Note: the PDK is modified. The flow below ran on ASAP7 with modified .lib files, in which the cells' delays, pin capacitances and power were randomly rescaled. The results are therefore not those of the original ASAP7. The other PDK files (.lef, .gds, wire RC) are unchanged.

`src/rtl/rgmii_tx_framer.sv`:
```
// -----------------------------------------------------------------------------
// rgmii_tx_framer
//
// Transmit framing stage that sits in front of the RGMII DDR output stage.
// Takes a byte-wide AXI-Stream payload (destination MAC, source MAC, type,
// data) and produces GMII-style bytes: 7 preamble bytes, SFD, payload,
// optional zero padding, 4-byte CRC-32 FCS, then an enforced inter-frame gap.
//
// Build option:
//   RGMII_TX_PAD_EN - when defined, frames shorter than MIN_PAYLOAD are
//                     zero-padded up to MIN_PAYLOAD bytes before the FCS.
//                     When undefined, the pad path is absent and MIN_PAYLOAD
//                     has no effect.
//
// Parameters:
//   MIN_IFG      idle (tx_en=0) cycles enforced after the last FCS byte, 1..255
//   MIN_PAYLOAD  minimum bytes between SFD and FCS with padding, 1..255
//
// Ports:
//   clk            transmit byte clock, rising edge
//   rst_n          asynchronous active-low reset
//   s_axis_tdata   payload byte
//   s_axis_tvalid  payload byte valid
//   s_axis_tready  framer accepts byte (decoded from state)
//   s_axis_tlast   last payload byte of the frame
//   s_axis_tuser   sampled with tlast; 1 forces a bad FCS
//   gmii_txd       transmit byte (registered)
//   gmii_tx_en     byte valid on line (registered)
//   gmii_tx_er     transmit error (registered)
//   busy           high whenever the framer is not idle (registered)
// -----------------------------------------------------------------------------
module rgmii_tx_framer #(
    parameter int MIN_IFG     = 12,
    parameter int MIN_PAYLOAD = 60
) (
    input  logic       clk,
    input  logic       rst_n,
    input  logic [7:0] s_axis_tdata,
    input  logic       s_axis_tvalid,
    output logic       s_axis_tready,
    input  logic       s_axis_tlast,
    input  logic       s_axis_tuser,
    output logic [7:0] gmii_txd,
    output logic       gmii_tx_en,
    output logic       gmii_tx_er,
    output logic       busy
);

    typedef enum logic [2:0] {
        ST_IDLE     = 3'd0,
        ST_PREAMBLE = 3'd1,
        ST_SFD      = 3'd2,
        ST_DATA     = 3'd3,
        ST_PAD      = 3'd4,
        ST_FCS      = 3'd5,
        ST_DRAIN    = 3'd6,
        ST_IFG      = 3'd7
    } state_t;

    localparam logic [7:0]  IFG_LAST = 8'(MIN_IFG);
    localparam logic [31:0] CRC_INIT = 32'hFFFF_FFFF;
`ifdef RGMII_TX_PAD_EN
    localparam logic [7:0]  PAD_LEN  = 8'(MIN_PAYLOAD);
`endif

    // Reflected CRC-32 (poly 0xEDB88320), one byte folded in LSB first.
    function automatic logic [31:0] crc32_byte(input logic [31:0] crc_in,
                                               input logic [7:0]  data);
        logic [31:0] c;
        c = crc_in ^ {24'h00_0000, data};
        for (int i = 0; i < 8; i++) begin
            if (c[0]) begin
                c = (c >> 1) ^ 32'hEDB8_8320;
            end else begin
                c = c >> 1;
            end
        end
        return c;
    endfunction

    state_t      r_state;
    logic [7:0]  r_cnt;     // preamble / payload / FCS index / IFG counter
    logic [31:0] r_crc;
    logic        r_tuser;
    logic [7:0]  r_txd;
    logic        r_tx_en;
    logic        r_tx_er;
    logic        r_busy;

    state_t      w_state_nx;
    logic [7:0]  w_cnt_nx;
    logic [31:0] w_crc_nx;
    logic        w_tuser_nx;
    logic [7:0]  w_txd_nx;
    logic        w_tx_en_nx;
    logic        w_tx_er_nx;
    logic        w_sfd;
    logic [31:0] w_crc_base;
    logic [7:0]  w_cnt_base;
    logic [7:0]  w_cnt_inc;
    logic [31:0] w_fcs;

    // SFD restarts the CRC and payload count; first payload byte may arrive in SFD.
    assign w_sfd      = (r_state == ST_SFD);
    assign w_crc_base = w_sfd ? CRC_INIT : r_crc;
    assign w_cnt_base = w_sfd ? 8'd0 : r_cnt;
    assign w_cnt_inc  = (w_cnt_base == 8'hFF) ? 8'hFF : (w_cnt_base + 8'd1);
    // A flagged frame sends the CRC without final inversion, guaranteeing a bad FCS.
    assign w_fcs      = r_tuser ? r_crc : ~r_crc;

    assign s_axis_tready = (r_state == ST_SFD) || (r_state == ST_DATA) ||
                           (r_state == ST_DRAIN);
    assign gmii_txd      = r_txd;
    assign gmii_tx_en    = r_tx_en;
    assign gmii_tx_er    = r_tx_er;
    assign busy          = r_busy;

    // Next-state and next-line-byte decode; outputs describe the following cycle.
    always_comb begin
        w_state_nx = r_state;
        w_cnt_nx   = r_cnt;
        w_crc_nx   = r_crc;
        w_tuser_nx = r_tuser;
        w_txd_nx   = 8'h00;
        w_tx_en_nx = 1'b0;
        w_tx_er_nx = 1'b0;
        case (r_state)
            ST_IDLE: begin
                if (s_axis_tvalid) begin
                    w_state_nx = ST_PREAMBLE;
                    w_txd_nx   = 8'h55;
                    w_tx_en_nx = 1'b1;
                    w_cnt_nx   = 8'd1;
                end else begin
                    w_cnt_nx   = 8'd0;
                end
            end
            ST_PREAMBLE: begin
                w_tx_en_nx = 1'b1;
                if (r_cnt == 8'd7) begin
                    w_state_nx = ST_SFD;
                    w_txd_nx   = 8'hD5;
                    w_cnt_nx   = 8'd0;
                end else begin
                    w_txd_nx   = 8'h55;
                    w_cnt_nx   = r_cnt + 8'd1;
                end
            end
            ST_SFD, ST_DATA: begin
                w_crc_nx = w_crc_base;
                w_cnt_nx = w_cnt_base;
                if (s_axis_tvalid) begin
                    w_txd_nx   = s_axis_tdata;
                    w_tx_en_nx = 1'b1;
                    w_crc_nx   = crc32_byte(w_crc_base, s_axis_tdata);
                    w_cnt_nx   = w_cnt_inc;
                    w_state_nx = ST_DATA;
                    if (s_axis_tlast) begin
                        w_tuser_nx = s_axis_tuser;
`ifdef RGMII_TX_PAD_EN
                        if (w_cnt_inc < PAD_LEN) begin
                            w_state_nx = ST_PAD;
                        end else begin
                            w_state_nx = ST_FCS;
                            w_cnt_nx   = 8'd0;
                        end
`else
                        w_state_nx = ST_FCS;
                        w_cnt_nx   = 8'd0;
`endif
                    end else begin
                        w_tuser_nx = r_tuser;
                    end
                end else begin
                    // Underrun: one errored byte, then discard the rest of the frame.
                    w_txd_nx   = 8'h00;
                    w_tx_en_nx = 1'b1;
                    w_tx_er_nx = 1'b1;
                    if (s_axis_tlast) begin
                        w_state_nx = ST_IFG;
                    end else begin
                        w_state_nx = ST_DRAIN;
                    end
                    w_cnt_nx   = 8'd0;
                end
            end
`ifdef RGMII_TX_PAD_EN
            ST_PAD: begin
                w_txd_nx   = 8'h00;
                w_tx_en_nx = 1'b1;
                w_crc_nx   = crc32_byte(r_crc, 8'h00);
                if ((r_cnt + 8'd1) >= PAD_LEN) begin
                    w_state_nx = ST_FCS;
                    w_cnt_nx   = 8'd0;
                end else begin
                    w_cnt_nx   = r_cnt + 8'd1;
                end
            end
`endif
            ST_FCS: begin
                w_tx_en_nx = 1'b1;
                case (r_cnt[1:0])
                    2'd0:    w_txd_nx = w_fcs[7:0];
                    2'd1:    w_txd_nx = w_fcs[15:8];
                    2'd2:    w_txd_nx = w_fcs[23:16];
                    2'd3:    w_txd_nx = w_fcs[31:24];
                    default: w_txd_nx = 8'h00;
                endcase
                if (r_cnt == 8'd3) begin
                    w_state_nx = ST_IFG;
                    w_cnt_nx   = 8'd0;
                end else begin
                    w_cnt_nx   = r_cnt + 8'd1;
                end
            end
            ST_DRAIN: begin
                if (s_axis_tvalid && s_axis_tlast) begin
                    w_state_nx = ST_IFG;
                    w_cnt_nx   = 8'd0;
                end else begin
                    w_state_nx = ST_DRAIN;
                end
            end
            ST_IFG: begin
                // Counts MIN_IFG+1 state cycles: MIN_IFG idle bytes plus the idle
                // cycle that leads into IDLE give the full gap before the preamble.
                if (r_cnt == IFG_LAST) begin
                    w_state_nx = ST_IDLE;
                    w_cnt_nx   = 8'd0;
                end else begin
                    w_cnt_nx   = r_cnt + 8'd1;
                end
            end
            default: begin
                w_state_nx = ST_IDLE;
                w_cnt_nx   = 8'd0;
            end
        endcase
    end

    // State, CRC and registered line outputs.
    always_ff @(posedge clk or negedge rst_n) begin
        if (!rst_n) begin
            r_state <= ST_IDLE;
            r_cnt   <= 8'd0;
            r_crc   <= CRC_INIT;
            r_tuser <= 1'b0;
            r_txd   <= 8'h00;
            r_tx_en <= 1'b0;
            r_tx_er <= 1'b0;
            r_busy  <= 1'b0;
        end else begin
            r_state <= w_state_nx;
            r_cnt   <= w_cnt_nx;
            r_crc   <= w_crc_nx;
            r_tuser <= w_tuser_nx;
            r_txd   <= w_txd_nx;
            r_tx_en <= w_tx_en_nx;
            r_tx_er <= w_tx_er_nx;
            r_busy  <= (w_state_nx != ST_IDLE);
        end
    end

endmodule

```
`config.mk`:
```
export PLATFORM = asap7
export DESIGN_NAME = rgmii_tx_framer
export DESIGN_NICKNAME = d
export VERILOG_FILES = /design/src/rtl/rgmii_tx_framer.sv
export SDC_FILE = /design/constraint.sdc
export NUM_CORES = 1
export LEC_CHECK = 0
export CORE_MARGIN = 2
export CORE_UTILIZATION = 42
export CORNER = TC
export DETAILED_ROUTE_END_ITERATION = 10
export DONT_BUFFER_PORTS = 1
export PLACE_DENSITY = 0.6
export SETUP_SLACK_MARGIN = 50.0
export SYNTH_ARGS = -nofsm -noshare
export SYNTH_HDL_FRONTEND = slang
export SYNTH_SLANG_ARGS = --single-unit
export TC_NLDM_LIB_FILES = /design/modified/asap7sc7p5t_AO_RVT_TT_nldm_211120.lib /design/modified/asap7sc7p5t_INVBUF_RVT_TT_nldm_220122.lib /design/modified/asap7sc7p5t_OA_RVT_TT_nldm_211120.lib /design/modified/asap7sc7p5t_SIMPLE_RVT_TT_nldm_211120.lib /design/modified/asap7sc7p5t_SEQ_RVT_TT_nldm_220123.lib
```
`constraint.sdc`:
```
# times in ps, capacitances in fF
create_clock -name clk -period 270 [get_ports clk]
set_input_delay 40.5 -clock clk [delete_from_list [all_inputs] [get_ports clk]]
set_output_delay 40.5 -clock clk [all_outputs]
set_load 1 [all_outputs]
```
`asap7_excerpts/config.mk`:
```
# Excerpt of asap7/config.mk
# A value set with ?= is a default, which the design's own settings replace.
export DONT_USE_CELLS          = *x1p*_ASAP7* *xp*_ASAP7*
export DONT_USE_CELLS          += SDF* ICG*
export IO_PLACER_H             ?= M4
export IO_PLACER_V             ?= M5
export PLACE_DENSITY ?= 0.60
export MIN_ROUTING_LAYER       ?= M2
export MIN_CLK_ROUTING_LAYER   ?= M4
export MAX_ROUTING_LAYER       ?= M7
```
`asap7_excerpts/tech.lef`:
```
# Excerpt of asap7/lef/asap7_tech_1x_201209.lef
LAYER M2
  TYPE ROUTING ;
  DIRECTION HORIZONTAL ;
  WIDTH 0.018 ;
  PITCH 0.045 0.036 ;
END M2
LAYER M3
  TYPE ROUTING ;
  DIRECTION VERTICAL ;
  PITCH 0.036 ;
  WIDTH 0.018 ;
END M3
LAYER M4
  TYPE ROUTING ;
  DIRECTION HORIZONTAL ;
  PITCH 0.048 ;
  WIDTH 0.024 ;
END M4
LAYER M5
  TYPE ROUTING ;
  DIRECTION VERTICAL ;
  PITCH 0.048 ;
  WIDTH 0.024 ;
END M5
LAYER M6
  TYPE ROUTING ;
  DIRECTION HORIZONTAL ;
  PITCH 0.064 ;
  WIDTH 0.032 ;
END M6
LAYER M7
  TYPE ROUTING ;
  DIRECTION VERTICAL ;
  PITCH 0.064 ;
  WIDTH 0.032 ;
  TYPE ROUTING ;
  DIRECTION VERTICAL ;
END M7
# Excerpt of asap7/lef/asap7sc7p5t_28_R_1x_220121a.lef
SITE asap7sc7p5t
  CLASS CORE ;
  SIZE 0.054 BY 0.270 ;
END asap7sc7p5t
```
`asap7_excerpts/setRC.tcl`:
```
# Excerpt of asap7/setRC.tcl
# Resistance in kohm and capacitance in fF, per um of wire. Final timing uses extracted values instead.
set_layer_rc -layer M2 -resistance 4.62311E-02 -capacitance 1.84542E-01
set_layer_rc -layer M3 -resistance 3.63251E-02 -capacitance 1.53955E-01
set_layer_rc -layer M4 -resistance 2.03083E-02 -capacitance 1.89434E-01
set_layer_rc -layer M5 -resistance 1.93005E-02 -capacitance 1.71593E-01
set_layer_rc -layer M6 -resistance 1.18619E-02 -capacitance 1.76146E-01
set_layer_rc -layer M7 -resistance 1.25311E-02 -capacitance 1.47030E-01
set_wire_rc -signal -resistance 3.23151E-02 -capacitance 1.73323E-01
set_wire_rc -clock -resistance 5.13971E-02 -capacitance 1.44549E-01
```
`asap7_excerpts/modified/cells.lib`:
```
/* modified .lib (not the original values) */
/* Excerpt of the modified library that the flow read. Cells: for some kinds of gate, the type with
   the most total area after synthesis of the first run. It also covers part of the worst setup path
   after layout of the first run. Some of that path's arcs have their delay table, with only the
   index points near the path's slews and loads. Where several tables fit an arc's edges, the
   slowest sets its delay; tables that set no delay on this path are left out. Further tables are
   examples, with their first few index points only. Units and nominal conditions, the same in each
   file, are given once. Other cells, attributes and tables are omitted. */
/* /design/modified/asap7sc7p5t_AO_RVT_TT_nldm_211120.lib (modified) */
library (asap7sc7p5t_AO_RVT_TT_nldm_211120) {
  delay_model : table_lookup;
  capacitive_load_unit (1,ff);
  leakage_power_unit : "1pW";
  time_unit : "1ps";
  voltage_unit : "1V";
  input_threshold_pct_fall : 50;
  input_threshold_pct_rise : 50;
  nom_voltage : 0.7;
  output_threshold_pct_fall : 50;
  output_threshold_pct_rise : 50;
  slew_lower_threshold_pct_fall : 10;
  slew_lower_threshold_pct_rise : 10;
  slew_upper_threshold_pct_fall : 90;
  slew_upper_threshold_pct_rise : 90;
  lu_table_template (delay_template_7x7_x1) {
    variable_1 : input_net_transition;
    variable_2 : total_output_net_capacitance;
  }
  cell (AO21x1_ASAP7_75t_R) {
    area : 0.08748;
    leakage_power () {
      value : 141.96;
    }
    pin (Y) {
      direction : output;
      function : "(A1 * A2) + (B)";
    }
    pin (A1) {
      direction : input;
      capacitance : 0.66723;
    }
    pin (A2) {
      direction : input;
      capacitance : 0.684024;
    }
    pin (B) {
      direction : input;
      capacitance : 0.684884;
    }
  }
  cell (AOI22x1_ASAP7_75t_R) {
    area : 0.1458;
    pin (Y) {
      direction : output;
      function : "(!A1 * !B1) + (!A1 * !B2) + (!A2 * !B1) + (!A2 * !B2)";
      timing () {
        related_pin : "A2";
        timing_sense : negative_unate;
        timing_type : combinational;
        when : "(A1 * !B1 * B2)";
        cell_rise (delay_template_7x7_x1) {
          index_1 ("20, 40, 80");
          index_2 ("0.72, 1.44, 2.88");
          values ( \
            "8.45451, 10.0162, 13.0703", \
            "10.9031, 12.9881, 16.5578", \
            "14.1668, 16.9666, 21.7257" \
          );
        }
      }
    }
    pin (A1) {
      direction : input;
      capacitance : 1.2855;
    }
    pin (A2) {
      direction : input;
      capacitance : 1.44656;
    }
    pin (B1) {
      direction : input;
      capacitance : 1.17295;
    }
    pin (B2) {
      direction : input;
      capacitance : 1.34562;
    }
  }
}
/* /design/modified/asap7sc7p5t_INVBUF_RVT_TT_nldm_220122.lib (modified) */
library (asap7sc7p5t_INVBUF_RVT_TT_nldm_211120) {
  lu_table_template (delay_template_7x7_x1) {
    variable_1 : input_net_transition;
    variable_2 : total_output_net_capacitance;
  }
  cell (BUFx2_ASAP7_75t_R) {
    area : 0.0729;
    leakage_power () {
      value : 79.1271;
    }
    pin (Y) {
      direction : output;
      function : "A";
    }
    pin (A) {
      direction : input;
      capacitance : 0.641135;
    }
  }
  cell (BUFx6f_ASAP7_75t_R) {
    area : 0.1458;
    pin (Y) {
      direction : output;
      function : "A";
      timing () {
        related_pin : "A";
        timing_sense : positive_unate;
        timing_type : combinational;
        cell_fall (delay_template_7x7_x1) {
          index_1 ("5, 10, 20, 40");
          index_2 ("2.88, 5.76, 11.52, 23.04");
          values ( \
            "14.5873, 16.656, 20.115, 26.2893", \
            "16.2709, 18.3413, 21.8073, 27.9911", \
            "19.5596, 21.6006, 25.067, 31.236", \
            "25.0918, 27.2341, 30.8209, 37.0406" \
          );
        }
      }
    }
    pin (A) {
      direction : input;
      capacitance : 1.44344;
    }
  }
  cell (INVx1_ASAP7_75t_R) {
    area : 0.04374;
    leakage_power () {
      value : 46.0429;
    }
    pin (Y) {
      direction : output;
      function : "!A";
      timing () {
        related_pin : "A";
        timing_sense : negative_unate;
        timing_type : combinational;
        cell_rise (delay_template_7x7_x1) {
          index_1 ("5, 10, 20");
          index_2 ("0.72, 1.44, 2.88");
          values ( \
            "6.21643, 8.85712, 14.018", \
            "7.82942, 10.4543, 15.5816", \
            "10.4339, 13.7417, 19.0481" \
          );
        }
      }
    }
    pin (A) {
      direction : input;
      capacitance : 0.799707;
    }
  }
}
/* /design/modified/asap7sc7p5t_OA_RVT_TT_nldm_211120.lib (modified) */
library (asap7sc7p5t_OA_RVT_TT_nldm_211120) {
  lu_table_template (delay_template_7x7_x1) {
    variable_1 : input_net_transition;
    variable_2 : total_output_net_capacitance;
  }
  power_lut_template (power_template_7x7_x1) {
    variable_1 : input_transition_time;
    variable_2 : total_output_net_capacitance;
  }
  cell (OA21x2_ASAP7_75t_R) {
    area : 0.10206;
    leakage_power () {
      value : 211.608;
    }
    pin (Y) {
      direction : output;
      function : "(A1 * B) + (A2 * B)";
      timing () {
        related_pin : "A2";
        timing_sense : positive_unate;
        timing_type : combinational;
        cell_fall (delay_template_7x7_x1) {
          index_1 ("10, 20, 40");
          index_2 ("5.76, 11.52, 23.04");
          values ( \
            "19.2098, 24.8724, 35.5305", \
            "20.9816, 26.6349, 37.308", \
            "24.3768, 29.9971, 40.6799" \
          );
        }
      }
      internal_power () {
        related_pin : "B";
        when : "(!A1 * A2)";
        rise_power (power_template_7x7_x1) {
          index_1 ("5, 10");
          index_2 ("1.44, 2.88, 5.76");
          values ( \
            "0.211107, 0.221309, 0.231659", \
            "0.206607, 0.216501, 0.227116" \
          );
        }
      }
    }
    pin (A1) {
      direction : input;
      capacitance : 0.515856;
    }
    pin (A2) {
      direction : input;
      capacitance : 0.543949;
    }
    pin (B) {
      direction : input;
      capacitance : 0.532568;
    }
  }
}
/* /design/modified/asap7sc7p5t_SIMPLE_RVT_TT_nldm_211120.lib (modified) */
library (asap7sc7p5t_SIMPLE_RVT_TT_nldm_211120) {
  lu_table_template (delay_template_7x7_x1) {
    variable_1 : input_net_transition;
    variable_2 : total_output_net_capacitance;
  }
  power_lut_template (power_template_7x7_x1) {
    variable_1 : input_transition_time;
    variable_2 : total_output_net_capacitance;
  }
  cell (AND3x1_ASAP7_75t_R) {
    area : 0.08748;
    leakage_power () {
      value : 68.5168;
    }
    pin (Y) {
      direction : output;
      function : "(A * B * C)";
      timing () {
        related_pin : "A";
        timing_sense : positive_unate;
        timing_type : combinational;
        cell_rise (delay_template_7x7_x1) {
          index_1 ("5, 10");
          index_2 ("0.72, 1.44");
          values ( \
            "11.1706, 13.0997", \
            "11.8315, 13.7846" \
          );
        }
      }
    }
    pin (A) {
      direction : input;
      capacitance : 0.542575;
    }
    pin (B) {
      direction : input;
      capacitance : 0.508774;
    }
    pin (C) {
      direction : input;
      capacitance : 0.508107;
    }
  }
  cell (NAND2x1_ASAP7_75t_R) {
    area : 0.08748;
    leakage_power () {
      value : 96.7096;
    }
    pin (Y) {
      direction : output;
      function : "(!A) + (!B)";
      timing () {
        related_pin : "A";
        timing_sense : negative_unate;
        timing_type : combinational;
        cell_rise (delay_template_7x7_x1) {
          index_1 ("5, 10, 20");
          index_2 ("0.72, 1.44, 2.88");
          values ( \
            "8.40545, 10.8065, 15.4895", \
            "9.79493, 12.2747, 16.9421", \
            "12.7581, 15.1911, 19.9164" \
          );
        }
      }
    }
    pin (A) {
      direction : input;
      capacitance : 0.881263;
    }
    pin (B) {
      direction : input;
      capacitance : 0.881395;
    }
  }
  cell (NOR2x1_ASAP7_75t_R) {
    area : 0.08748;
    leakage_power () {
      value : 46.7758;
    }
    pin (Y) {
      direction : output;
      function : "(!A * !B)";
      timing () {
        related_pin : "A";
        timing_sense : negative_unate;
        timing_type : combinational;
        cell_rise (delay_template_7x7_x1) {
          index_1 ("5, 10, 20");
          index_2 ("0.72, 1.44, 2.88");
          values ( \
            "6.45732, 8.40936, 12.2549", \
            "7.50346, 9.4709, 13.3364", \
            "9.16443, 11.3537, 15.24" \
          );
        }
      }
    }
    pin (A) {
      direction : input;
      capacitance : 1.17159;
    }
    pin (B) {
      direction : input;
      capacitance : 1.1901;
    }
  }
  cell (OR2x2_ASAP7_75t_R) {
    area : 0.08748;
    pin (Y) {
      direction : output;
      function : "(A) + (B)";
      timing () {
        related_pin : "B";
        timing_sense : positive_unate;
        timing_type : combinational;
        cell_fall (delay_template_7x7_x1) {
          index_1 ("10, 20, 40, 80");
          index_2 ("1.44, 2.88");
          values ( \
            "22.4118, 25.5959", \
            "25.4092, 28.5939", \
            "30.9375, 34.17", \
            "38.7392, 42.116" \
          );
        }
      }
    }
    pin (A) {
      direction : input;
      capacitance : 0.643531;
    }
    pin (B) {
      direction : input;
      capacitance : 0.66137;
    }
  }
  cell (OR3x1_ASAP7_75t_R) {
    area : 0.08748;
    leakage_power () {
      value : 81.0049;
    }
    pin (Y) {
      direction : output;
      function : "(A) + (B) + (C)";
      timing () {
        related_pin : "A";
        timing_sense : positive_unate;
        timing_type : combinational;
        cell_fall (delay_template_7x7_x1) {
          index_1 ("10, 20");
          index_2 ("0.72, 1.44");
          values ( \
            "24.9106, 28.2546", \
            "27.58, 30.9159" \
          );
        }
      }
    }
    pin (A) {
      direction : input;
      capacitance : 0.751216;
    }
    pin (B) {
      direction : input;
      capacitance : 0.702389;
    }
    pin (C) {
      direction : input;
      capacitance : 0.702752;
    }
  }
  cell (TIEHIx1_ASAP7_75t_R) {
    area : 0.04374;
    leakage_power () {
      value : 0.508563;
    }
    pin (H) {
      direction : output;
      function : "1";
    }
  }
  cell (XNOR2x2_ASAP7_75t_R) {
    area : 0.16038;
    leakage_power () {
      value : 295.671;
    }
    pin (Y) {
      direction : output;
      function : "(A * B) + (!A * !B)";
      timing () {
        related_pin : "A";
        timing_sense : positive_unate;
        timing_type : combinational;
        when : "B";
        cell_rise (delay_template_7x7_x1) {
          index_1 ("5, 10");
          index_2 ("1.44, 2.88, 5.76");
          values ( \
            "15.4174, 18.0193, 22.4877", \
            "16.2303, 18.8319, 23.3011" \
          );
        }
      }
      internal_power () {
        related_pin : "B";
        when : "!A";
        rise_power (power_template_7x7_x1) {
          index_1 ("5, 10, 20");
          index_2 ("1.44, 2.88");
          values ( \
            "0.401547, 0.407974", \
            "0.3983, 0.404461", \
            "0.39352, 0.39968" \
          );
        }
      }
    }
    pin (A) {
      direction : input;
      capacitance : 0.953202;
    }
    pin (B) {
      direction : input;
      capacitance : 0.921541;
    }
  }
}
/* /design/modified/asap7sc7p5t_SEQ_RVT_TT_nldm_220123.lib (modified) */
library (asap7sc7p5t_SEQ_RVT_TT_nldm_220123) {
  lu_table_template (delay_template_7x7) {
    variable_1 : input_net_transition;
    variable_2 : total_output_net_capacitance;
  }
  power_lut_template (passive_power_template_7x1) {
    variable_1 : input_transition_time;
  }
  cell (DFFASRHQNx1_ASAP7_75t_R) {
    area : 0.37908;
    leakage_power () {
      value : 187.561;
    }
    pin (QN) {
      direction : output;
      function : "IQN";
      timing () {
        related_pin : "CLK";
        timing_sense : non_unate;
        timing_type : rising_edge;
        cell_fall (delay_template_7x7) {
          index_1 ("20, 40");
          index_2 ("2.88, 5.76, 11.52");
          values ( \
            "42.6607, 50.5852, 63.3418", \
            "46.0046, 53.9315, 66.6971" \
          );
        }
      }
    }
    pin (CLK) {
      direction : input;
      capacitance : 0.536963;
      internal_power () {
        when : "(!D * !RESETN * !SETN * !QN)";
        rise_power (passive_power_template_7x1) {
          index_1 ("5, 10, 20");
          values ( \
            "0.272354, 0.26939, 0.264413" \
          );
        }
      }
    }
    pin (D) {
      direction : input;
      capacitance : 0.651548;
    }
    pin (RESETN) {
      direction : input;
      capacitance : 0.858156;
    }
    pin (SETN) {
      direction : input;
      capacitance : 1.25216;
    }
    ff (IQN,IQNN) {
      clear : "!SETN";
      clocked_on : "CLK";
      next_state : "!D";
      preset : "!RESETN";
    }
  }
}
```
# results with the modified .lib
## Use of the excerpt's cells after synthesis of the first run

Cells by type:

| cell | number | total area (µm²) |
|---|---|---|
| DFFASRHQNx1 | 55 | 20.849 |
| XNOR2x2 | 48 | 7.698 |
| OA21x2 | 26 | 2.654 |
| AO21x1 | 28 | 2.449 |
| NAND2x1 | 25 | 2.187 |
| INVx1 | 39 | 1.706 |
| BUFx2 | 23 | 1.677 |
| AND3x1 | 19 | 1.662 |
| OR3x1 | 17 | 1.487 |
| AOI22x1 | 10 | 1.458 |
| NOR2x1 | 9 | 0.787 |
| OR2x2 | 4 | 0.350 |
| BUFx6f | 2 | 0.292 |
| TIEHIx1 | 1 | 0.044 |
| other types (21) | 132 | 17.627 |
| total | 438 | 62.927 |

## Slew, load and delay along the final worst setup path of the first run

With extracted wires. A load is pins plus wire; the timer also models wire resistance, so a delay can differ from the table's value at that load.

- Path type: reg-to-reg
- Launch clock arrival: 61.1 ps

Arcs:

| cell | arc | transitions | input wire delay (ps) | slew at the input (ps) | fanout | output load (fF) | arc delay (ps) |
|---|---|---|---|---|---|---|---|
| DFFASRHQNx1 | CLK -> QN | rise -> fall | 0.0 | 34.1 | 3 | 4.36 | 48.7 |
| BUFx6f | A -> Y | fall -> fall | 0.8 | 30.0 | 5 | 5.85 | 24.3 |
| BUFx6f | A -> Y | fall -> fall | 0.2 | 11.2 | 2 | 2.22 | 16.2 |
| OR3x2 | A -> Y | fall -> fall | 0.1 | 6.6 | 5 | 7.41 | 43.1 |
| OR2x2 | B -> Y | fall -> fall | 1.0 | 34.2 | 3 | 2.22 | 31.0 |
| OR3x1 | A -> Y | fall -> fall | 0.2 | 13.5 | 2 | 1.23 | 28.2 |
| OA21x2 | A2 -> Y | fall -> fall | 0.1 | 14.5 | 6 | 9.17 | 22.9 |
| AOI22x1 | A2 -> Y | fall -> rise | 1.1 | 22.4 | 1 | 0.75 | 8.8 |

- Data arrival time: 287.7 ps
- Data required time: 323.2 ps
- Setup slack: 35.4 ps

# results with the modified .lib
==> results.txt, run 1 <==
* Proportion of power drawn by the clock network: 0.074
- The number of antenna diodes in the final layout is 0.
* Hold Path Cell Cnt: 2
- The worst setup path is launched from a register.
- DRC marker count from the first detailed-route iteration: 96
- Clock skew after layout: 6.80 ps
- Number of H-tree levels: 2
- The internal power of the cells totals 1.35 mW.
* Global router's overall resource usage: 0.0669
* Clock tree from TritonCTS: built
* Number of slew-limit violations in the final report: 0
- Source-to-sink clock delay at the later pin of the worst-skew pair: 61 ps
* Total chip power: 2.34 mW
* Area growth syn-to-layout: 17.7%
- The path with the worst hold slack has its endpoint at r_state[2]$_DFF_PN0_.
- Total I/O pin count: 25
- The critical path in this run is classified as reg -> reg.
- Of the total synthesized cell area, the portion taken by XOR and XNOR cells is 0.171.
* Placer Congestion: 0.568
- The first global-routing pass estimated 2.24 mm of wire.
- Dividing the final minimum period by the clock period gives 0.869.
* Initial cell density of the core: 0.436
- Clock sink count: 55
- Of all nets on the critical path, the largest fanout is 6.
- For this block, wires on M2 add up to 592 µm.
* Number of rows in the core area: 44
* Share of synthesized cell area in and, or, nand and nor gates: 0.151
- Data arrival, critical path: 288 ps
* RR Startpoint: r_state[1]$_DFF_PN0_
- The die is 16.2 µm tall.
- Across all setup checks in the final design, the least slack found is 35.4 ps.
- Count of buffers inserted at the top-level ports: 0
* Destination of the worst register-to-register timing path: r_cnt[4]$_DFFE_PN0P_
- Residual antenna-violating net count after detailed routing: 0
- Status: finished clean
- Count of cells along the worst register-to-register path: 7
- Setup repair after global routing could not meet its margin everywhere.
* TritonCTS Buffers: 5
- The largest single stage delay on the critical path is 49 ps.
* Placeable core region: 144 µm²
* Startpoint of the worst hold path: s_axis_tlast
* Horiz. Die Dim: 16.2 µm
* Hold Crit Class: in -> reg
- Netlist Area Pre-Place: 62.9 µm²
* Placement-stage worst setup slack: 19.4 ps
- Of the synthesized area, sequential elements account for 0.331.
- Switching power as a share of total power: 0.424
- The number of different library cells used by synthesis comes to 35.
* Fraction of layout cells with a size suffix above 1: 0.391
- Summed over all cells, the static leakage comes to 49.5 nW.
- After detailed routing, the number of vias per cell comes to 7.26.
* Part of the total power dissipated in sequential elements: 0.196
- In the routed design, unresolved DRC markers number 0.
- A synthesized cell averages 0.144 µm².
* M4 Wirelength: 122 µm
* Relative slew margins: 0.540
* Clock transition at the registers of the reported paths: 34 ps
- For this run, the share of the core covered by cells in the final layout is 0.513.
- Worst path most repeated cell: BUFx6f_ASAP7_75t_R
- VDD sags by at most 0.00880 V.
- For this run, the number of Yosys warnings is 1.
- Routed via count: 4597
- Max Buffers Root-to-Sink: 2
* Cell at the root of the clock tree: BUFx4_ASAP7_75t_R
- Proportion of power drawn by combinational gates: 0.730
- Worst-path cell chain: BUFx6f -> BUFx6f -> OR3x2 -> OR2x2 -> OR3x1 -> OA21x2 -> AOI22x1
- In the detailed route, the total length drawn on M3 is 727 µm.
* Critical Path Sink Type: register
* Routed wire per std cell: 2.33 µm
- For this design, the slowest cell found on the critical path is DFFASRHQNx1_ASAP7_75t_R.
- The die covers 264 µm².
- Number of instances in the synthesized netlist: 438
* Largest family of logic cells by synthesized area: compound AO/OA/AOI/OAI gates
- Adder and majority cell fraction of the synthesized area: 0
- For the pin with the worst max-slew slack, the measured transition is 147 ps.
* Flop2flop setup slack: 35 ps
- Data on the critical path is required at its endpoint by 323 ps.
* Final Routed Wirelength: 1.48 mm
- Power density relative to cell area: 31600 nW/µm²
- The total count of hold-check failures in the final report came to 0.
- In this run, synthesis produced a sequential element count of 55.
- Post-detailed-placement half-perimeter wirelength: 1.01 mm
* Primary flip-flop cell chosen by synthesis mapping: DFFASRHQNx1_ASAP7_75t_R
* Fin nets: 557
* Top sig layer: M5
* Pin count of the biggest net entering global routing: 56
* Maximum clock rate: 4260 MHz
* Setup violations, final: 0
* Switching pwr: 0.992 mW
- Share of async-settable or async-resettable flops after synthesis: 1.00
- The total overflow left after global routing is 0.
- Most frequent cells in the layout: DFFASRHQNx1_ASAP7_75t_R (55), TIEHIx1_ASAP7_75t_R (55), XNOR2x2_ASAP7_75t_R (48)
- The via count of the first global-routing pass came to 3974.
* Complex-gate fraction of the synthesized area: 0.281
- Setup total negative slack on the finished layout was measured at 0 ps.
* Detailed-router iteration count before antenna repair: 3
- Across the run, the number of max-cap violations was 0.
- The smallest clock period supported by the final layout is computed as 235 ps.
metal layers:
metal | GRT usage | vias to the layer above
M3 | 0.132 | 262
M2 | 0.163 | 2643
M1 | - | 1669
M7 | 0 | -
M4 | 0.0118 | 23
M5 | 0.0165 | 0
M6 | 0 | 0
per-stage QoR:
step / hold slack [ps] / std cells / instance area [µm²]
final: 3.41 / 633 / 74.1
after global routing: 1.18 / 633 / 74.1
after CTS: 1.44 / 626 / 73.1
after detailed placement: 34.7 / 564 / 66.9
after global placement: 34.0 / 564 / 66.9
after floorplan: 24.8 / 492 / 65.5
power by group through the flow:
stage | clock [mW] | combinational (mW) | sequential (mW)
5_1_grt | 0.184 | 1.78 | 0.463
3_3_place_gp | 0 | 1.47 | 0.463
2_1_floorplan | 0 | 1.34 | 0.449
6_report | 0.173 | 1.71 | 0.457
3_5_place_dp | 0 | 1.47 | 0.464
4_1_cts | 0.176 | 1.67 | 0.457
cells in the mapped netlist (6+ instances only):
master	instances	share of area
XNOR2x2_ASAP7_75t_R	48	0.12
AO22x1_ASAP7_75t_R	6	0.013
OAI22x1_ASAP7_75t_R	6	0.014
INVx1_ASAP7_75t_R	39	0.027
AND2x2_ASAP7_75t_R	18	0.025
OA31x2_ASAP7_75t_R	7	0.024
XNOR2x1_ASAP7_75t_R	11	0.031
NAND2x1_ASAP7_75t_R	25	0.035
AOI21x1_ASAP7_75t_R	20	0.037
AO221x1_ASAP7_75t_R	15	0.035
XOR2x2_ASAP7_75t_R	7	0.018
OA21x2_ASAP7_75t_R	26	0.042
OR3x1_ASAP7_75t_R	17	0.024
AND4x1_ASAP7_75t_R	6	0.0097
BUFx2_ASAP7_75t_R	23	0.027
AO21x1_ASAP7_75t_R	28	0.039
AO32x1_ASAP7_75t_R	9	0.017
DFFASRHQNx1_ASAP7_75t_R	55	0.33
AND3x1_ASAP7_75t_R	19	0.026
AOI22x1_ASAP7_75t_R	10	0.023
NOR2x1_ASAP7_75t_R	9	0.013
what timing repair did:
action                                  in CTS  in global routing
pin swaps                                   25                 12
endpoints found under the setup margin      36                 39
hold buffers                                21                  1
endpoints found under the hold margin       69                 12
setup buffers                               32                  5
cloned                                       1                  1
cells by family (layout without fill, tap and decap cells):
family | Yosys count | in the layout
AOI/OAI and AO/OA | 143 | 143
xor gates and xnor gates | 66 | 66
buffers and inverters | 69 | 122
DFF | 55 | 55
other | 1 | 55
and+or+nand+nor | 104 | 104
how the worst max path moves through the flow:
stage / startpoint / end / slack (ps) / depth (start not counted)
2_1_floorplan: r_state[0]$_DFF_PN0_ / r_crc[21]$_DFFE_PN1P_ / 33 / 9
3_3_place_gp: r_state[2]$_DFF_PN0_ / r_crc[21]$_DFFE_PN1P_ / 21 / 8
3_5_place_dp: r_state[2]$_DFF_PN0_ / r_crc[21]$_DFFE_PN1P_ / 19 / 8
4_1_cts: r_state[1]$_DFF_PN0_ / r_crc[26]$_DFFE_PN1P_ / 39 / 8
5_1_grt: r_state[1]$_DFF_PN0_ / r_crc[26]$_DFFE_PN1P_ / 31 / 8
6_report: r_state[1]$_DFF_PN0_ / r_cnt[4]$_DFFE_PN0P_ / 35 / 7
registers in the layout, summed over array words and instances (netlist names):
register    flops
busy            1
gmii_tx_en      1
gmii_tx_er      1
gmii_txd        8
r_cnt           8
r_crc          32
r_state         3
r_tuser         1
critical path: cells and delay by family, from the launching register on:
kind	cells	cell delay, ps
flip-flops	1	49
AND/OR/NAND/NOR	3	102
AO/OA/AOI/OAI	2	32
buffers and inverters	2	40
area by class of cell:
class / instances / area [µm²]
Tie cell: 55 / 2.41
Timing Repair inverter: 1 / 0.0583
Clock buffer: 7 / 1.01
Clock inverter: 1 / 0.0875
Fill cell: 749 / 70.3
Tap cell: 88 / 2.57
Inverter: 40 / 1.82
Sequential cell: 55 / 20.8
Multi-Input combinational cell: 313 / 38.2
Timing Repair Buffer: 73 / 7.06
Power figures use the tool's default switching activity.
==> run 2, diff against run 1 <==
--- a/config.mk
+++ b/config.mk
@@ -5,7 +5,7 @@
 export SDC_FILE = /design/constraint.sdc
 export NUM_CORES = 1
 export LEC_CHECK = 0
-export CORE_MARGIN = 2
+export CORE_MARGIN = 0.75
 export CORE_UTILIZATION = 42
 export CORNER = TC
 export DETAILED_ROUTE_END_ITERATION = 10
# results with the modified .lib
==> run 2 against run 1 <==
Effect of this change: clock skew is 1.7 ps lower; worst setup slack better by 5.8 ps; design area is 1.7% lower; via count is 2.2% lower; flip-flop and latch count stayed put; first-iteration DRC count is 41% higher; register-to-register slack better by 6 ps; non-clock buffer count is 5 lower; power is 4.2% lower; critical path type unchanged; critical endpoint is now r_crc[21]$_DFFE_PN1P_; largest cell class unchanged.
==> results.txt, run 2 (synthesis results as in run 1) <==
* Area growth syn-to-layout: 15.8%
- Fill cells in the final layout number 734.
- Setup repair after global routing could not meet its margin everywhere.
- Setup violations remaining at the end of the flow were counted as 0.
- Using the TritonRoute via totals, the vias-per-cell ratio works out to 7.15.
- OpenSTA, run right after detailed placement, puts the worst setup slack at 32.2 ps.
- For this run, the slowest stage of the critical path takes 43 ps.
- Across the run, the number of max-cap violations was 0.
- Number of H-tree levels: 2
- The slowest stage of the critical path is the DFFASRHQNx1_ASAP7_75t_R cell.
- For the worst-skew pair, the clock arrives at the later sink with an insertion delay of 60 ps.
- Total area of multi-input combinational cells: 38.1 µm²
- The number of clock buffers added by TritonCTS is 5.
- The critical path contains buffers and inverters numbering 2 combined.
- First-pass GRT wire length: 2.17 mm
- For the worst setup path, the data required time is 318 ps.
- Of the available clock period, the critical path in the final layout requires 0.847.
- Worst-path cell chain: INVx2 -> BUFx6f -> OA31x2 -> XNOR2x1 -> XNOR2x2 -> XNOR2x1 -> XOR2x2 -> OR4x1 -> AND3x2
* Leak Pwr: 47.9 nW
- At the pin with the least slew margin, the transition time is 108 ps.
- After layout, the worst setup slack is 41.3 ps.
- The floorplan step set the die height to 13.7 µm.
* Routed wire per std cell: 2.20 µm
* Worst supply voltage drop on vdd: 0.00784 V
* Placer Congestion: 0.564
* Remaining global-route overflow: 0
- In this run the clock root is driven by a BUFx4_ASAP7_75t_R.
- Combined flip-flop and latch cell area: 20.8 µm²
- The floorplan step defined a die boundary enclosing 189 µm².
- Number of flip-flops in the largest register: 32
* Max Buffers Root-to-Sink: 2
* Dominant delay contributor by cell family on the critical path: XOR/XNOR gates
- In this run the worst hold path is classified as in -> reg.
* Post-detailed-placement half-perimeter wirelength: 990 µm
* Final Routed Wirelength: 1.38 mm
- For this design the top-level I/O count stands at 25.
- Number of slew-limit violations in the final report: 0
- DRC violation count after routing: 0
* Global router's overall resource usage: 0.0915
- The via count of the first global-routing pass is 3971.
- Horiz. Die Dim: 13.7 µm
* Routed via count: 4496
- Clock sink count: 55
- Number of rows in the core area: 45
- 0 antenna diodes ended up in the layout.
- Data on the critical path arrives at its endpoint at 277 ps.
- Leaving out fill and tap cells, the most frequent cells in the layout are DFFASRHQNx1_ASAP7_75t_R (55), TIEHIx1_ASAP7_75t_R (55), XNOR2x2_ASAP7_75t_R (48).
- TritonCTS built the clock tree.
- Fin nets: 551
- Count of buffers inserted at the top-level ports: 0
- The run finished with clean final reports.
* DRC marker count from the first detailed-route iteration: 135
- In this run the tightest slew margin relative to its limit is 0.663.
- Fraction of layout cells with a size suffix above 1: 0.380
- Clock transition at the registers of the reported paths: 32 ps
- Final count of hold timing violations: 0
- Sum of negative setup slack: 0 ps
- Worst path most repeated cell: XNOR2x1_ASAP7_75t_R
* Initial cell density of the core: 0.424
* Pin count of the biggest net entering global routing: 56
- Static timing analysis puts the maximum clock frequency at 4370 MHz.
- The clock arrives with 5.14 ps of skew.
- Final min period: 229 ps
* Power density relative to cell area: 30700 nW/µm²
- The floorplan step defined a core boundary enclosing 148 µm².
- CP startpoint kind: register
* Most flop-heavy register: r_crc
* Detailed-router iteration count before antenna repair: 4
- Crit Path Max Fanout: 5
* Critical Path Sink Type: register
- Residual antenna-violating net count after detailed routing: 0
* Critical path type: reg -> reg
[run 2: worst paths after layout]
kind	startpoint	end	slack (ps)	cells after the start
min in group asynchronous	rst_n	r_cnt[5]$_DFFE_PN0P_	14	2
max in group asynchronous	rst_n	r_crc[24]$_DFFE_PN1P_	205	2
worst min-delay path	s_axis_tdata[7]	r_crc[9]$_DFFE_PN1P_	5	3
worst max-delay path	r_state[2]$_DFF_PN0_	r_crc[21]$_DFFE_PN1P_	41	9
worst max register to register	r_state[2]$_DFF_PN0_	r_crc[21]$_DFFE_PN1P_	41	9
worst min register to register	r_cnt[6]$_DFFE_PN0P_	r_cnt[6]$_DFFE_PN0P_	35	1
[run 2: per-layer routing]
metal,share of wire,track usage,wire length [µm]
M2,0.38,0.219,532
M3,0.52,0.189,718
M4,0.079,0.0180,109
M5,0.016,0.0169,22
M6,0,0,0
M7,0,0,0
[run 2: metrics by stage]
stage | util | area [µm²] | hold WS (ps) | std cells | power [mW]
global placement | 0.452 | 67.1 | 30.1 | 567 | 1.92
detailed placement | 0.452 | 67.1 | 30.0 | 567 | 1.92
finish | 0.491 | 72.8 | 4.57 | 629 | 2.24
global route | 0.491 | 72.8 | 2.45 | 629 | 2.32
floorplan | - | 65.5 | 24.8 | 492 | 1.79
CTS | 0.483 | 71.6 | 0.0387 | 617 | 2.18
[run 2: timing repair]
action,4_1_cts,5_1_grt
pin swaps,16,22
setup buffers,20,9
endpoints found under the hold margin,67,7
hold buffers,22,3
setup endpoints to repair,38,28
[run 2: report_power, final]
part / leakage (nW) / total [mW] / switching [mW] / internal (mW)
clock network: 0.600 / 0.145 / 0.0908 / 0.0538
logic: 40.9 / 1.63 / 0.767 / 0.863
registers: 6.49 / 0.465 / 0.103 / 0.361
total: 47.9 / 2.24 / 0.961 / 1.28
[run 2: area by class of cell]
class | instances | share of cell area
inverters | 40 | 0.0248
multi-input cells | 313 | 0.523
tie cells | 55 | 0.0330
clock inverters | 2 | 0.00180
clock buffers | 6 | 0.00941
flip-flops and latches | 55 | 0.286
repair buffers | 68 | 0.0857
well taps | 90 | 0.0360
[run 2: worst min-delay path, cell delays in order]
cell                 delay (ps)
XNOR2x1_ASAP7_75t_R          16
AO32x1_ASAP7_75t_R           13
INVx1_ASAP7_75t_R             5
==> run 3, diff against run 2 <==
--- a/config.mk
+++ b/config.mk
@@ -5,12 +5,13 @@
 export SDC_FILE = /design/constraint.sdc
 export NUM_CORES = 1
 export LEC_CHECK = 0
+export ABC_AREA = 1
 export CORE_MARGIN = 0.75
 export CORE_UTILIZATION = 42
 export CORNER = TC
 export DETAILED_ROUTE_END_ITERATION = 10
 export DONT_BUFFER_PORTS = 1
-export PLACE_DENSITY = 0.6
+export PLACE_DENSITY = 0.62
 export SETUP_SLACK_MARGIN = 50.0
 export SYNTH_ARGS = -nofsm -noshare
 export SYNTH_HDL_FRONTEND = slang
==> constraint.sdc (replaced) <==
# times in ps, capacitances in fF
create_clock -name clk -period 210 [get_ports clk]
set_input_delay 31.5 -clock clk [delete_from_list [all_inputs] [get_ports clk]]
set_output_delay 31.5 -clock clk [all_outputs]
set_load 1 [all_outputs]
# results with the modified .lib
==> run 3 against run 2 <==
Effect of this change: the flow now finishes with violations (setup timing); combinational power increased by 89%; worst setup slack got worse by 50 ps; utilization increased by 4.7 points; clock power grew 32%; global-route usage up 0.83 points; first-iteration DRC count increased by 17%; synthesized cell count up 29%; hold slack worse by 0.75 ps; design area rose by 26%; register-to-register slack got worse by 50 ps; maximum frequency increased by 4.7%; largest cell class unchanged.
==> results.txt, run 3 <==
* Relative slew margins: 0.585
- Dividing the detail-routed wire length by the instance count gives 2.16 µm.
- The congestion estimate from routability-driven global placement came to 0.591.
- Mean number of vias per cell: 7.11
- Cell with the most instances after synthesis: AO21x1_ASAP7_75t_R
* Crit Path Max Fanout: 6
* DRC violation count after routing: 0
- Most frequent cells in the layout: AO21x1_ASAP7_75t_R (70), BUFx3_ASAP7_75t_R (70), INVx1_ASAP7_75t_R (56)
- Warnings, synthesis: 1
- Clock sink count: 55
* Worst slew pin tran: 133 ps
- In this run the number of H-tree levels came out at 2.
* Initial cell density of the core: 0.426
* Total area of multi-input combinational cells: 48.2 µm²
* Area of the die: 214 µm²
* Setup violations, final: 15
* First-pass GRT wire length: 2.66 mm
* Ant. Diodes: 0
* Number of rows in the core area: 48
- The register with the most flip-flops in the layout has 32 of them.
- In this run the remaining antenna-violating nets after routing total 0.
- The share of the Yosys chip area taken by registers is 0.288.
- Fillers: 901
- Portion of synthesized cell area occupied by the leading cell type: 0.288
- The detailed router finished its first iteration with 158 violations.
- Worst supply voltage drop on vdd: 0.0101 V
- After synthesis, the share of flip-flops with an asynchronous set or reset is 1.00.
- In the global route stage, M3 resource usage came out at 0.205.
- Horiz. Die Dim: 14.6 µm
* Clock tree from TritonCTS: built
- A synthesized cell averages 0.129 µm².
* Vias in the first global route: 5082
- Leak Pwr: 65.2 nW
- Status: finished, violations left
* Remaining global-route overflow: 0
- Power density relative to cell area: 42400 nW/µm²
* Pin count of the biggest net entering global routing: 56
- The commonest cells after synthesis are AO21x1_ASAP7_75t_R (72), INVx1_ASAP7_75t_R (69), DFFASRHQNx1_ASAP7_75t_R (55), XOR2x2_ASAP7_75t_R (46), OAI21x1_ASAP7_75t_R (43).
- Across the run, the number of max-cap violations was 0.
- For this run, the total global-route usage over all layers was measured as 0.0998.
- The netlist uses 33 different library cells.
- Detailed routing inserted a total of 5806 vias.
- The sequential cells in the finished layout cover a total of 20.8 µm².
- The register with the most flip-flops in the final layout is r_crc.
- After routing, the total negative slack on setup checks comes to -58.9 ps.
* Total I/O pin count: 25
- The tree is rooted in a BUFx4_ASAP7_75t_R.
* Number of instances in the synthesized netlist: 563
- Clock tree synthesis inserted a total of 5 buffers.
* Vertical die dimension: 14.6 µm
- For this run, global-route usage on M4 was measured as 0.0217.
- Violations in the final reports: setup timing
- Setup repair after global routing missed its margin: true
* Maximum clock rate: 4580 MHz
- The tightest hold path in the finished design has a slack of 3.82 ps.
- Hold Crit Class: in -> reg
- CP startpoint kind: register
- Post-placement cell count: 751
- Counting I/O delays and the setup requirement, the final critical path takes 218 ps.
* Library cell occupying the most area in the post-synthesis netlist: DFFASRHQNx1_ASAP7_75t_R
* Fraction of layout cells with a size suffix above 1: 0.391
- Global Route M2 Usage: 0.241
- Final instance count without filler cells: 817
- The worst setup path is captured at a register.
* Number of slew-limit violations in the final report: 0
* Area growth syn-to-layout: 26.3%
* Critical path type: reg -> reg
* Count of buffers inserted at the top-level ports: 0
- Fin nets: 733
- Placement-stage worst setup slack: -8.36 ps
- Clock transition at the registers of the reported paths: 34 ps
* Required arrival time at the worst endpoint: 257 ps
* Post-detailed-placement half-perimeter wirelength: 1.32 mm
* Global routing's busiest layer: M2
- Share of the clock period used by the worst path after layout: 1.04
- Final Routed Wirelength: 1.77 mm
- Primary flip-flop cell chosen by synthesis mapping: DFFASRHQNx1_ASAP7_75t_R
- Clock skew after layout: 5.90 ps
- FF+latch count, synth: 55
* Final count of hold timing violations: 0
* Top cells by area in the synthesized netlist: DFFASRHQNx1_ASAP7_75t_R (29%), XOR2x2_ASAP7_75t_R (10%), AO21x1_ASAP7_75t_R (8.7%), OAI21x1_ASAP7_75t_R (6.9%), AOI21x1_ASAP7_75t_R (5.5%)
* Max Buffers Root-to-Sink: 2
* Crit path setup slack, layout: -8.36 ps
- Data arrival, critical path: 265 ps
* Placeable core region: 170 µm²
- Detailed-router iteration count before antenna repair: 4
- After synthesis the cells add up to 72.5 µm².
* Source-to-sink clock delay at the later pin of the worst-skew pair: 60 ps
run 3: changes by cell type in the layout (fill, tap and decap cells not counted), moves of 14 or more:
| cell | change |
|---|---|
| AOI21x1_ASAP7_75t_R | +14 |
| AO21x1_ASAP7_75t_R | +42 |
| XOR2x2_ASAP7_75t_R | +39 |
| INVx1_ASAP7_75t_R | +19 |
| OAI21x1_ASAP7_75t_R | +40 |
| XNOR2x2_ASAP7_75t_R | -32 |
| NOR2x1_ASAP7_75t_R | +21 |
| AND2x4_ASAP7_75t_R | +14 |
| BUFx3_ASAP7_75t_R | +36 |
| OR3x1_ASAP7_75t_R | -14 |
| OA21x2_ASAP7_75t_R | -18 |
run 3: final timing paths:
path                                  startpoint                    end  slack, ps  depth (start not counted)
setup / recovery            r_state[1]$_DFF_PN0_  r_crc[18]$_DFFE_PN1P_         -8                          9
hold / removal                     s_axis_tvalid   gmii_tx_en$_DFF_PN0_          4                          2
setup reg to reg            r_state[1]$_DFF_PN0_  r_crc[18]$_DFFE_PN1P_         -8                          9
hold reg to reg            r_crc[18]$_DFFE_PN1P_  r_crc[18]$_DFFE_PN1P_         41                          2
max in group asynchronous                  rst_n   r_crc[6]$_DFFE_PN1P_        143                          2
min in group asynchronous                  rst_n  gmii_txd[5]$_DFF_PN0_          7                          2
run 3: through the flow:
stage | area (µm²) | utilization | power [mW]
floorplan | 75.7 | - | 2.93
global placement | 81.9 | 0.481 | 3.34
detailed placement | 81.9 | 0.481 | 3.36
CTS | 87.0 | 0.512 | 3.69
global route | 91.5 | 0.538 | 4.00
finish | 91.5 | 0.538 | 3.88
run 3: cell families (layout without fill, tap and decap cells):
| group | Yosys count | after routing | share of synthesized area |
|---|---|---|---|
| compound gates | 203 | 203 | 0.312 |
| simple gates | 134 | 134 | 0.165 |
| buf+inv | 99 | 203 | 0.0755 |
| xor+xnor | 71 | 71 | 0.159 |
| flops | 55 | 55 | 0.288 |
| other cells | 1 | 55 | 0.000604 |
run 3: cell type report:
| class | count | area share |
|---|---|---|
| clock buffers | 6 | 0.00749 |
| clock inverters | 2 | 0.00191 |
| inverters | 71 | 0.0381 |
| multi-input cells | 408 | 0.527 |
| flip-flops and latches | 55 | 0.228 |
| well taps | 96 | 0.0306 |
| tie cells | 55 | 0.0263 |
| repair buffers | 124 | 0.141 |
run 3: critical path: stages, from the launching register on:
cell	delay (ps)
DFFASRHQNx1_ASAP7_75t_R	46
INVx3_ASAP7_75t_R	12
BUFx6f_ASAP7_75t_R	18
AND2x4_ASAP7_75t_R	14
AOI21x1_ASAP7_75t_R	8
XOR2x2_ASAP7_75t_R	27
XOR2x2_ASAP7_75t_R	32
XOR2x2_ASAP7_75t_R	21
XOR2x1_ASAP7_75t_R	16
OAI21x1_ASAP7_75t_R	7
run 3: repair_timing:
item / in CTS / in global routing
hold endpoints to repair: 81 / 1
setup buffers: 9 / 22
pin swaps: 35 / 26
setup endpoints to repair: 54 / 54
gates cloned: 0 / 3
hold buffers: 23 / 1
run 3: report_power, final:
| part | total [mW] | switching (mW) | internal, mW |
|---|---|---|---|
| sequential | 0.602 | 0.111 | 0.490 |
| clock | 0.192 | 0.120 | 0.0719 |
| combinational | 3.08 | 1.46 | 1.62 |
| total | 3.88 | 1.69 | 2.18 |
run 3: per-layer routing:
| metal | routed length, µm | part of all wire | vias up |
|---|---|---|---|
| M1 | - | - | 2129 |
| M2 | 641 | 0.36 | 3231 |
| M3 | 890 | 0.50 | 422 |
| M4 | 209 | 0.12 | 24 |
| M5 | 25 | 0.014 | 0 |
| M6 | 0 | 0 | 0 |
| M7 | 0 | 0 | - |
